==> config.mk <==
export PLATFORM = asap7
export DESIGN_NAME = ahb_addr_decoder_dphase
export DESIGN_NICKNAME = d
export VERILOG_FILES = /design/src/rtl/ahb_addr_decoder_dphase.sv
export SDC_FILE = /design/constraint.sdc
export NUM_CORES = 1
export LEC_CHECK = 0
export ABC_AREA = 1
export BUFFER_PORTS_ARGS = -buffer_cell BUFx3_ASAP7_75t_R
export CAP_MARGIN = 20
export CORE_AREA = 1 1 5.1 5.3
export CORNER = BC
export CTS_CLUSTER_SIZE = 28
export DETAILED_ROUTE_END_ITERATION = 8
export DIE_AREA = 0 0 6.1 6.3
export HOLD_SLACK_MARGIN = 6.0
export PLACE_DENSITY = 0.69
export SETUP_SLACK_MARGIN = 20.0
export SYNTH_ARGS = -nofsm -noshare
export SYNTH_HDL_FRONTEND = slang
export SYNTH_SLANG_ARGS = --single-unit
==> constraint.sdc <==
# times in ps, capacitances in fF
create_clock -name hclk -period 170 [get_ports hclk]
set_input_delay 25.5 -clock hclk [delete_from_list [all_inputs] [get_ports hclk]]
set_output_delay 25.5 -clock hclk [all_outputs]
set_load 2 [all_outputs]
==> src/rtl/ahb_addr_decoder_dphase.sv <==
// AHB 4-slave address decoder with data-phase select register and embedded
// default slave. Decodes HADDR to one-hot selects, registers the selected
// index for the read-data mux, and merges the default-slave response into
// the bus HREADY/HRESP.
module ahb_addr_decoder_dphase #(
  parameter logic [31:0] S1_BASE   = 32'h0000_0000,
  parameter logic [31:0] S2_BASE   = 32'h1000_0000,
  parameter logic [31:0] S3_BASE   = 32'h2000_0000,
  parameter logic [31:0] S4_BASE   = 32'h3000_0000,
  parameter logic [31:0] ADDR_MASK = 32'hF000_0000
) (
  input  logic        hclk,
  input  logic        hreset,
  input  logic [31:0] haddr,
  input  logic [1:0]  htrans,
  input  logic        hready_mux_in,
  input  logic        hresp_mux_in,
  output logic        hsel1,
  output logic        hsel2,
  output logic        hsel3,
  output logic        hsel4,
  output logic [1:0]  mux_sel,
  output logic        dflt_dphase,
  output logic        hready,
  output logic        hresp
);

  localparam int NUM_SLV = 4;
  localparam logic [NUM_SLV-1:0][31:0] BASE = {S4_BASE, S3_BASE, S2_BASE, S1_BASE};

  typedef enum logic [1:0] {D_OK, D_ERR1, D_ERR2} dstate_t;

  logic [NUM_SLV-1:0] hit;
  logic [NUM_SLV-1:0] sel_oh;
  logic [1:0]         dec_idx;
  logic               mapped;
  logic               err_req;
  dstate_t            state, state_nxt;

  // Region compare per slave
  genvar g;
  generate
    for (g = 0; g < NUM_SLV; g++) begin : g_hit
      assign hit[g] = ((haddr & ADDR_MASK) == BASE[g]);
    end
  endgenerate

  // Priority resolve: lowest slave number wins on overlapping regions
  always_comb begin
    sel_oh  = '0;
    dec_idx = 2'd0;
    for (int i = NUM_SLV - 1; i >= 0; i--) begin
      if (hit[i]) begin
        sel_oh    = '0;
        sel_oh[i] = 1'b1;
        dec_idx   = 2'(i);
      end
    end
  end

  assign mapped = |hit;
  assign {hsel4, hsel3, hsel2, hsel1} = sel_oh;

  // Active (NONSEQ/SEQ) transfer to an unmapped address being accepted
  assign err_req = hready && !mapped && htrans[1];

  // Data-phase owner register, advances only when the address phase is accepted
  always_ff @(posedge hclk) begin
    if (hreset) begin
      mux_sel     <= 2'b00;
      dflt_dphase <= 1'b1;
    end else if (hready) begin
      if (mapped) begin
        mux_sel     <= dec_idx;
        dflt_dphase <= 1'b0;
      end else begin
        dflt_dphase <= 1'b1;
      end
    end
  end

  // Default-slave state register
  always_ff @(posedge hclk) begin
    if (hreset) state <= D_OK;
    else        state <= state_nxt;
  end

  // Default-slave next state: two-cycle ERROR, re-armable from the completion cycle
  always_comb begin
    state_nxt = state;
    case (state)
      D_OK:    state_nxt = err_req ? D_ERR1 : D_OK;
      D_ERR1:  state_nxt = D_ERR2;
      D_ERR2:  state_nxt = err_req ? D_ERR1 : D_OK;
      default: state_nxt = D_OK;
    endcase
  end

  // Bus response: default slave when it owns the data phase, else the mux
  always_comb begin
    hready = hready_mux_in;
    hresp  = hresp_mux_in;
    if (dflt_dphase) begin
      hready = (state != D_ERR1);
      hresp  = (state == D_ERR1) || (state == D_ERR2);
    end
  end

endmodule

# Word-level counts from Yosys, hierarchy flattened
# Cells that the tools add are included.
# classes
n_eq_ne	6
n_mux	13
reduce_logical	9
# ops
operator	n
$logic_not 32->1	1
$mux 4	4
$eq 4x2->1 const B	2
$mux 2	4
$eq 4x1->1 const B	1
$mux 1	4
$pmux 2 s2	1
$reduce_or 4->1	1
$eq 2x1->1 const B	1
$eq 2x2->1 const B	1
$logic_and 1x1->1	2
$logic_not 2->1	1
$ne 2x1->1 const B	1
$reduce_and 2->1	1
$reduce_or 2->1	1
$logic_not 1->1	1
$logic_or 1x1->1	1
# totals
regBits	5
out_inout_bits	9
elab_cells	31

# Longest topological paths before layout
# Gate-level depths: netlist of the first run.
# depth
word_depth	7
ltp_mapped	5
mapped_depth_nobuf	5

# Least setup slack after synthesis of the first run
# No wires, ideal clock.
# synth_timing
path_type	reg-to-output
startpoint	register dflt_dphase
endpoint	output port hresp
t_arrival_ps	110.3
t_required_ps	144.5
setup_slack_ps	34.2
path_stages_with_launch	5
path_buffers	0
cell_sequence	DFFHQNx1 > INVx4 > OAI21x1 > AO21x1 > OA21x2
# synth_between
elab_chain_len	1
# synth_lines
item	line	rtl
start: declaration	23	output logic dflt_dphase,
start signal: assignment	71	dflt_dphase <= 1'b1;
start signal: assignment	75	dflt_dphase <= 1'b0;
start signal: assignment	77	dflt_dphase <= 1'b1;
$mux 1	103	if (dflt_dphase) begin
end: declaration	25	output logic hresp
# No other way between the ends.

# Final worst setup path of the first run
# Same ends and word-level chain as after synthesis.

==> results.toml, run 1 <==
[outcome]
status = "completed"

[routing]
wire_per_inst_um = 1.03
ant_nets = 0
via_per_inst = 4.29
dr.pass1.iters = 1
drc_errors = 0
postRouteWirelength_um = 99
vias = 412
drt_iter0_drc = 0

[global_route]
grt_overflow = 0
grt_max_degree = 7
grt_pass1_vias = 415
grt_pass1_wl_um = 168
grt_use_total_pct = 3.56

[synth]
avgSynthCellArea_um2 = 0.114
ys_ff_latch = 5
synth.distinct_cells = 13
syn_inst = 39
seq_area_frac_synth_pct = 32.9
syn_nets = 77
syn-cell-area_um2 = 4.43
yosysWarnings = 1

[setup_path]
crit_fanout = 2
r2r_end = "mux_sel[0]$_SDFFE_PP0P_"
worst_r2r_startpoint = "dflt_dphase$_SDFFE_PP1P_"
crit_required_ps = 145
rrSetupSlack_ps = 25
r2r_cells = 7
crit_type = "register to primary output"
worstSetupEndpointType = "primary output"
cp_data_arrival_time_ps = 135
critPathLaunchType = "register"
worstSetupStartpoint = "dflt_dphase$_SDFFE_PP1P_"

[floorplan]
dieHeight_um = 6.30
coreArea_um2 = 16.4
fp.dieW_um = 6.10
start_util_pct = 27.0
dieArea_um2 = 38.4
rows = 15
ios = 47

[final_layout]
area_growth_pct = 75.7
final_cell_mix = "BUFx3 (23), INVx1 (8), AND3x1 (7)"
design_area_um2 = 7.79
layout_commonest_cell = "BUFx3"
nFillCells = 109
num_antenna_cells = 0
layout.nets = 105
layout-drive-gt1-share_pct = 51.5

[placed_design]
place_hpwl_um = 77.5
place.gp.congestion = 0.491
port_buffers = 17
placed_area_um2 = 6.79

[sta]
worstMarginPinSlew_ps = 34.1
fin_crit_sh_pct = 94.7
rsz0062_at_grt = "true"
maxClockFrequency_mhz = 6210
slew_violations = 0
relSlewSlack_pct = 89.4
fin_crit_ps = 161
fin_skew_ps = 1.66
setup_viol = 0
hold_viol = 0
hold_ws_ps = 12.0
fin_setup_tns_ps = 0

[hold_path]
min_to = "dflt_dphase$_SDFFE_PP1P_"
hold_depth = 2
hold_class = "input pin to register"
min_from = "hreset"

[job]
drv_cap = 0

[power]
ir_worst_vdd_uv = 10900
power.total_mw = 0.183
power_density_nw_per_um2 = 23500
power_leakage_nw = 5.05

[clock_tree]
cts_buffer_depth = 2
cts_tree = "built"
numCtsBuffers = 3
clk_latency_ps = 27
clockRootBuffer = "BUFx2"
cts_htree_levels = 1
clkTransAtPathRegs_ps = 11
clock-sinks = 5
synthesized netlist by cell type (all sizes together):
master	n	area, um^2
INV	10	0.510
AND3	7	0.612
DFFHQN	5	1.46
NOR2	5	0.554
OAI21	4	0.467
NAND2	3	0.321
AO21	2	0.175
AOI21	2	0.233
OA21	1	0.102
repair_timing:
action | 4_1_cts | 5_1_grt
pin swaps | 0 | 1
hold buffers | 0 | 0
endpoints found under the setup margin | 2 | 2
resized for setup | 1 | 0
setup buffers | 4 | 2
worst max-delay path by stage:
| stage | to | depth (start not counted) |
|---|---|---|
| 6_report | hresp | 5 |
| 3_5_place_dp | hresp | 5 |
| 4_1_cts | hresp | 5 |
| 3_3_place_gp | hresp | 5 |
| 2_1_floorplan | hresp | 4 |
| 5_1_grt | hresp | 5 |
power by group:
group,internal [mW],total (mW),switching [mW]
logic,0.0252,0.0482,0.0230
registers,0.0488,0.0510,0.00221
clock network,0.0627,0.0836,0.0210
per-layer routing:
layer / vias up / wire (um) / global-route usage, %
M2: 204 / 31 / 5.94
M6: 0 / 0 / 0
M4: 8 / 18 / 4.13
M5: 0 / 2 / 1.20
M1: 176 / - / -
M7: - / 0 / 0
M3: 24 / 46 / 6.51
flip-flops by register name, indices dropped and copies added, names as in the netlist:
| register | flops |
|---|---|
| mux_sel | 2 |
| state | 2 |
| dflt_dphase | 1 |
worst max-delay path, cell delays in order, from the launching register on:
cell and delay, ps:
DFFHQNx2 47, INVx4 8, OAI21x1 9, AO21x1 17, OA21x2 12, BUFx3 13
logic make-up after synthesis:
group,after synthesis,synth area share (%)
AOI/OAI and AO/OA,9,22.0
buffers and inverters,10,11.5
DFF,5,32.9
and+or+nand+nor,15,33.6
metrics by stage:
step	instances	util [%]	setup WS, ps
final	96	47.5	9.02
after global routing	96	47.5	3.49
after CTS	94	46.4	9.93
after detailed placement	86	41.4	21.8
after global placement	86	41.4	21.6
after floorplan	39	-	34.2
cell type report:
class,instances,area [um^2],share of cell area (%)
sequential,5,1.47,18.9
inverter,10,0.510,6.55
multi-input combinational,24,2.46,31.6
tap,30,0.875,11.2
timing repair buffer,23,2.01,25.8
clock buffer,4,0.452,5.81
Power figures use the tool's default switching activity.
==> run 2: changes to the inputs <==
--- a/config.mk
+++ b/config.mk
@@ -15,6 +15,7 @@
 export DIE_AREA = 0 0 6.1 6.3
 export HOLD_SLACK_MARGIN = 6.0
 export PLACE_DENSITY = 0.69
+export RECOVER_POWER = 100
 export SETUP_SLACK_MARGIN = 20.0
 export SYNTH_ARGS = -nofsm -noshare
 export SYNTH_HDL_FRONTEND = slang
==> run 2 against run 1 <==
Effect of this change:
- global-route usage did not move
- via count decreased by 0.24%
- critical path type unchanged
- largest cell class unchanged
- critical path depth did not move
- highest routed layer unchanged
==> results.toml, run 2 (synthesis gave the netlist of run 1 again) <==
[outcome]
status = "completed"

[sta]
rsz0062_at_grt = "true"
setup_viol = 0
slew_violations = 0
fin_crit_sh_pct = 95.5
relSlewSlack_pct = 89.3
fin_ws_ps = 7.67
fin_skew_ps = 1.66
maxClockFrequency_mhz = 6160
hold_viol = 0
fin_crit_ps = 162
worstMarginPinSlew_ps = 34.2
fin_setup_tns_ps = 0

[power]
power_leakage_nw = 4.60
p_seq_share_pct = 28.1
power_density_nw_per_um2 = 23800
ir_worst_vdd_uv = 10800
sw_frac_of_total_pct = 25.0
pwr-share-clk_pct = 46.6
switching_power_mw = 0.0450
comb_power_share_pct = 25.3
intPower_mw = 0.135

[floorplan]
coreArea_um2 = 16.4
start_util_pct = 27.0
rows = 15
fp.dieW_um = 6.10
dieHeight_um = 6.30
dieArea_um2 = 38.4
ios = 47

[routing]
drc_errors = 0
vias = 411
ant_nets = 0
dr.pass1.iters = 1
wire_per_inst_um = 1.02
drt_iter0_drc = 0
via_per_inst = 4.28
postRouteWirelength_um = 98

[final_layout]
layout-drive-gt1-share_pct = 48.5
reg_top3 = "mux_sel (2), state (2), dflt_dphase (1)"
layout.nets = 105
num_antenna_cells = 0
layout_commonest_cell = "BUFx3"
area_growth_pct = 70.4
final_cell_mix = "BUFx3 (14), BUFx2 (12), INVx1 (9)"
nFillCells = 110

[placed_design]
place.gp.congestion = 0.491
port_buffers = 17
dp_slack_ps = 21.8
place_hpwl_um = 77.5

[hold_path]
hold_class = "input pin to register"

[setup_path]
crit_type = "register to primary output"
worstSetupEndpointType = "primary output"
crit_required_ps = 145
critPathLaunchType = "register"
crit_fanout = 2
cp_data_arrival_time_ps = 137

[job]
drv_cap = 0

[clock_tree]
cts_tree = "built"
clkTransAtPathRegs_ps = 11
numCtsBuffers = 3
clk_latency_ps = 27
cts_htree_levels = 1
cts_buffer_depth = 2
clockRootBuffer = "BUFx2"
clock-sinks = 5

[global_route]
grt_max_degree = 7
grt_pass1_wl_um = 168
grt_pass1_vias = 415
grt_overflow = 0
grt_use_total_pct = 3.56
[run 2: layout make-up]
type / count / area, um^2 / area share, %
inverter: 10 / 0.467 / 6.18
timing repair buffer: 23 / 1.88 / 24.9
sequential: 5 / 1.47 / 19.5
multi-input combinational: 24 / 2.41 / 31.9
clock buffer: 4 / 0.452 / 5.98
tap: 30 / 0.875 / 11.6
[run 2: repair_timing]
item                       CTS  global route
pin swaps                    0             1
setup endpoints to repair    2             2
cloned                       0             0
hold buffers                 0             0
setup buffers                4             2
gates resized for setup      1             0
[run 2: power by group through the flow]
stage	combinational, mW	clock [mW]	sequential, mW
2_1_floorplan	0.0242	0	0.0529
3_3_place_gp	0.0405	0	0.0531
3_5_place_dp	0.0409	0	0.0531
4_1_cts	0.0461	0.0847	0.0510
5_1_grt	0.0477	0.0870	0.0506
6_report	0.0454	0.0836	0.0505
[run 2: worst paths after layout]
path                                 start                       end  slack (ps)  cells after the start
hold reg to reg    mux_sel[0]$_SDFFE_PP0P_   mux_sel[0]$_SDFFE_PP0P_          48                      3
hold / removal                      hreset  dflt_dphase$_SDFFE_PP1P_          12                      2
setup / recovery  dflt_dphase$_SDFFE_PP1P_                     hresp           8                      5
setup reg to reg  dflt_dphase$_SDFFE_PP1P_   mux_sel[0]$_SDFFE_PP0P_          22                      7
[run 2: per-stage QoR]
| stage | utilization [%] | area, um^2 | std cells | hold WS [ps] | total power, mW |
|---|---|---|---|---|---|
| finish | 46.0 | 7.55 | 96 | 12.0 | 0.180 |
| global route | 46.0 | 7.55 | 96 | 10.2 | 0.185 |
| CTS | 46.4 | 7.61 | 94 | 11.4 | 0.182 |
| detailed placement | 41.4 | 6.79 | 86 | 39.7 | 0.0939 |
| global placement | 41.4 | 6.79 | 86 | 39.7 | 0.0937 |
| floorplan | - | 4.43 | 39 | 27.5 | 0.0771 |
[run 2: worst max-delay path, cell delays in order, from the launching register on]
cell	delay, ps
DFFHQNx2	42
INVx1	13
OAI21x1	11
AO21x1	17
OA21x2	12
BUFx3	13
[run 2: routing by layer]
layer  vias to the layer above  global-route usage, %  wire (um)
M1                         176                      -          -
M6                           0                      0          0
M4                           8                   4.13         18
M5                           0                   1.20          3
M3                          24                   6.51         45
M2                         203                   5.94         31
M7                           -                      0          0
==> run 3: changes to the inputs <==
--- a/config.mk
+++ b/config.mk
@@ -6,7 +6,7 @@
 export NUM_CORES = 1
 export LEC_CHECK = 0
 export ABC_AREA = 1
-export BUFFER_PORTS_ARGS = -buffer_cell BUFx3_ASAP7_75t_R
+export BUFFER_PORTS_ARGS = -buffer_cell BUFx2_ASAP7_75t_R
 export CAP_MARGIN = 20
 export CORE_AREA = 1 1 5.1 5.3
 export CORNER = BC
@@ -20,3 +20,4 @@
 export SYNTH_ARGS = -nofsm -noshare
 export SYNTH_HDL_FRONTEND = slang
 export SYNTH_SLANG_ARGS = --single-unit
+export TNS_END_PERCENT = 10
==> run 3 against run 2 <==
Effect of this change:
- sequential cell count stayed put
- total power is 21% lower
- global-route usage hardly changed
- register-to-register slack better by 7 ps
- critical path depth stayed put
- critical path type unchanged
- sequential share of layout area is 1.0 points higher
- worst setup slack better by 3.2 ps
- wire length is 10% lower
- largest power group is now sequential cells
- clock skew is 0.42 ps lower
- first-iteration DRC count stayed put
==> results.toml, run 3 (synthesis gave the netlist of run 1 again) <==
[sta]
fin_crit_ps = 159
setup_viol = 0
worstMarginPinSlew_ps = 33.6
maxClockFrequency_mhz = 6280
slew_violations = 0
hold_viol = 0
rsz0062_at_grt = "true"
fin_skew_ps = 1.25
relSlewSlack_pct = 89.5
fin_crit_sh_pct = 93.6
fin_setup_tns_ps = 0

[floorplan]
rows = 15
dieHeight_um = 6.30
coreArea_um2 = 16.4
dieArea_um2 = 38.4
ios = 47
start_util_pct = 27.0
fp.dieW_um = 6.10

[routing]
dr.pass1.iters = 1
vias = 391
postRouteWirelength_um = 88
via_per_inst = 4.16
ant_nets = 0
drc_errors = 0
top_layer = "M5"
wire_per_inst_um = 0.936
wl_m4_um = 19
routedLengthm2_um = 26
drt_iter0_drc = 0
wl_m3_um = 37

[placed_design]
dpl.cell_count = 86
port_buffers = 17
place.gp.congestion = 0.493
place_hpwl_um = 72.8

[setup_path]
r2r_end = "mux_sel[0]$_SDFFE_PP0P_"
cp_data_arrival_time_ps = 134
r2r_cells = 6
crit_required_ps = 145
critPathLaunchType = "register"
crit_type = "register to primary output"
crit_fanout = 2
worstSetupEndpointType = "primary output"
worst_r2r_startpoint = "dflt_dphase$_SDFFE_PP1P_"
rrSetupSlack_ps = 30

[final_layout]
num_antenna_cells = 0
final_cell_mix = "BUFx2 (21), INVx1 (9), AND3x1 (7)"
area_growth_pct = 61.9
fin_cells = 94
layout.nets = 103
layout-drive-gt1-share_pct = 48.4
nFillCells = 101
reg_top3 = "mux_sel (2), state (2), dflt_dphase (1)"
layout_commonest_cell = "BUFx2"

[outcome]
status = "completed"

[clock_tree]
clk_latency_ps = 26
cts_tree = "built"
cts_buffer_depth = 2
clock-sinks = 5
clockRootBuffer = "BUFx2"
numCtsBuffers = 3
cts_htree_levels = 1
clkTransAtPathRegs_ps = 9

[power]
power_leakage_nw = 4.16
ir_worst_vdd_uv = 3230
power_density_nw_per_um2 = 19800

[global_route]
grt_overflow = 0
grt_use_total_pct = 3.52
grt_pass1_wl_um = 163
grt_pass1_vias = 425
grt_max_degree = 7

[job]
drv_cap = 0

[hold_path]
hold_depth = 2
min_from = "hreset"
min_to = "dflt_dphase$_SDFFE_PP1P_"
hold_class = "input pin to register"
-- run 3: through the flow --
stage / utilization (%) / total power [mW] / setup slack (ps) / hold slack [ps] / cell area (um^2)
floorplan: - / 0.0771 / 34.2 / 27.5 / 4.43
global placement: 39.9 / 0.0900 / 20.6 / 41.1 / 6.55
detailed placement: 39.9 / 0.0901 / 20.5 / 41.0 / 6.55
CTS: 44.0 / 0.144 / 11.2 / 13.9 / 7.22
global route: 43.7 / 0.148 / 6.13 / 14.2 / 7.17
finish: 43.7 / 0.142 / 10.9 / 14.6 / 7.17
-- run 3: repair_timing --
item | CTS | global route
setup buffers | 4 | 0
endpoints found under the hold margin | 0 | 0
endpoints found under the setup margin | 2 | 2
hold buffers | 0 | 0
resized for setup | 2 | 0
-- run 3: per-layer routing --
layer | up-vias | global-route usage [%]
M6 | 0 | 0
M1 | 172 | -
M7 | - | 0
M4 | 9 | 4.59
M2 | 187 | 5.84
M3 | 23 | 5.45
M5 | 0 | 2.07
-- run 3: final cells by class --
| type | instances | area (um^2) | area share (%) |
|---|---|---|---|
| flip-flops and latches | 5 | 1.47 | 20.5 |
| inverters | 10 | 0.481 | 6.71 |
| well taps | 30 | 0.875 | 12.2 |
| multi-input cells | 24 | 2.46 | 34.3 |
| clock buffers | 4 | 0.292 | 4.07 |
| repair buffers | 21 | 1.59 | 22.2 |
-- run 3: critical path: stages, from the launching register on --
cell	delay [ps]
DFFHQNx2	47
INVx4	8
OAI21x1	9
AO21x1	17
OA21x2	12
BUFx3	13
-- run 3: worst max-delay path by stage --
stage                             startpoint  endpoint
global route        dflt_dphase$_SDFFE_PP1P_     hresp
detailed placement  dflt_dphase$_SDFFE_PP1P_     hresp
global placement    dflt_dphase$_SDFFE_PP1P_     hresp
finish              dflt_dphase$_SDFFE_PP1P_     hresp
floorplan           dflt_dphase$_SDFFE_PP1P_     hresp
CTS                 dflt_dphase$_SDFFE_PP1P_    hready
-- run 3: where the power goes --
part,leakage (nW),switching (mW),total (mW),internal (mW)
Clock,0.174,0.0182,0.0490,0.0308
Sequential,0.808,0.00223,0.0512,0.0490
Combinational,3.18,0.0218,0.0420,0.0201
Total,4.16,0.0423,0.142,0.0999
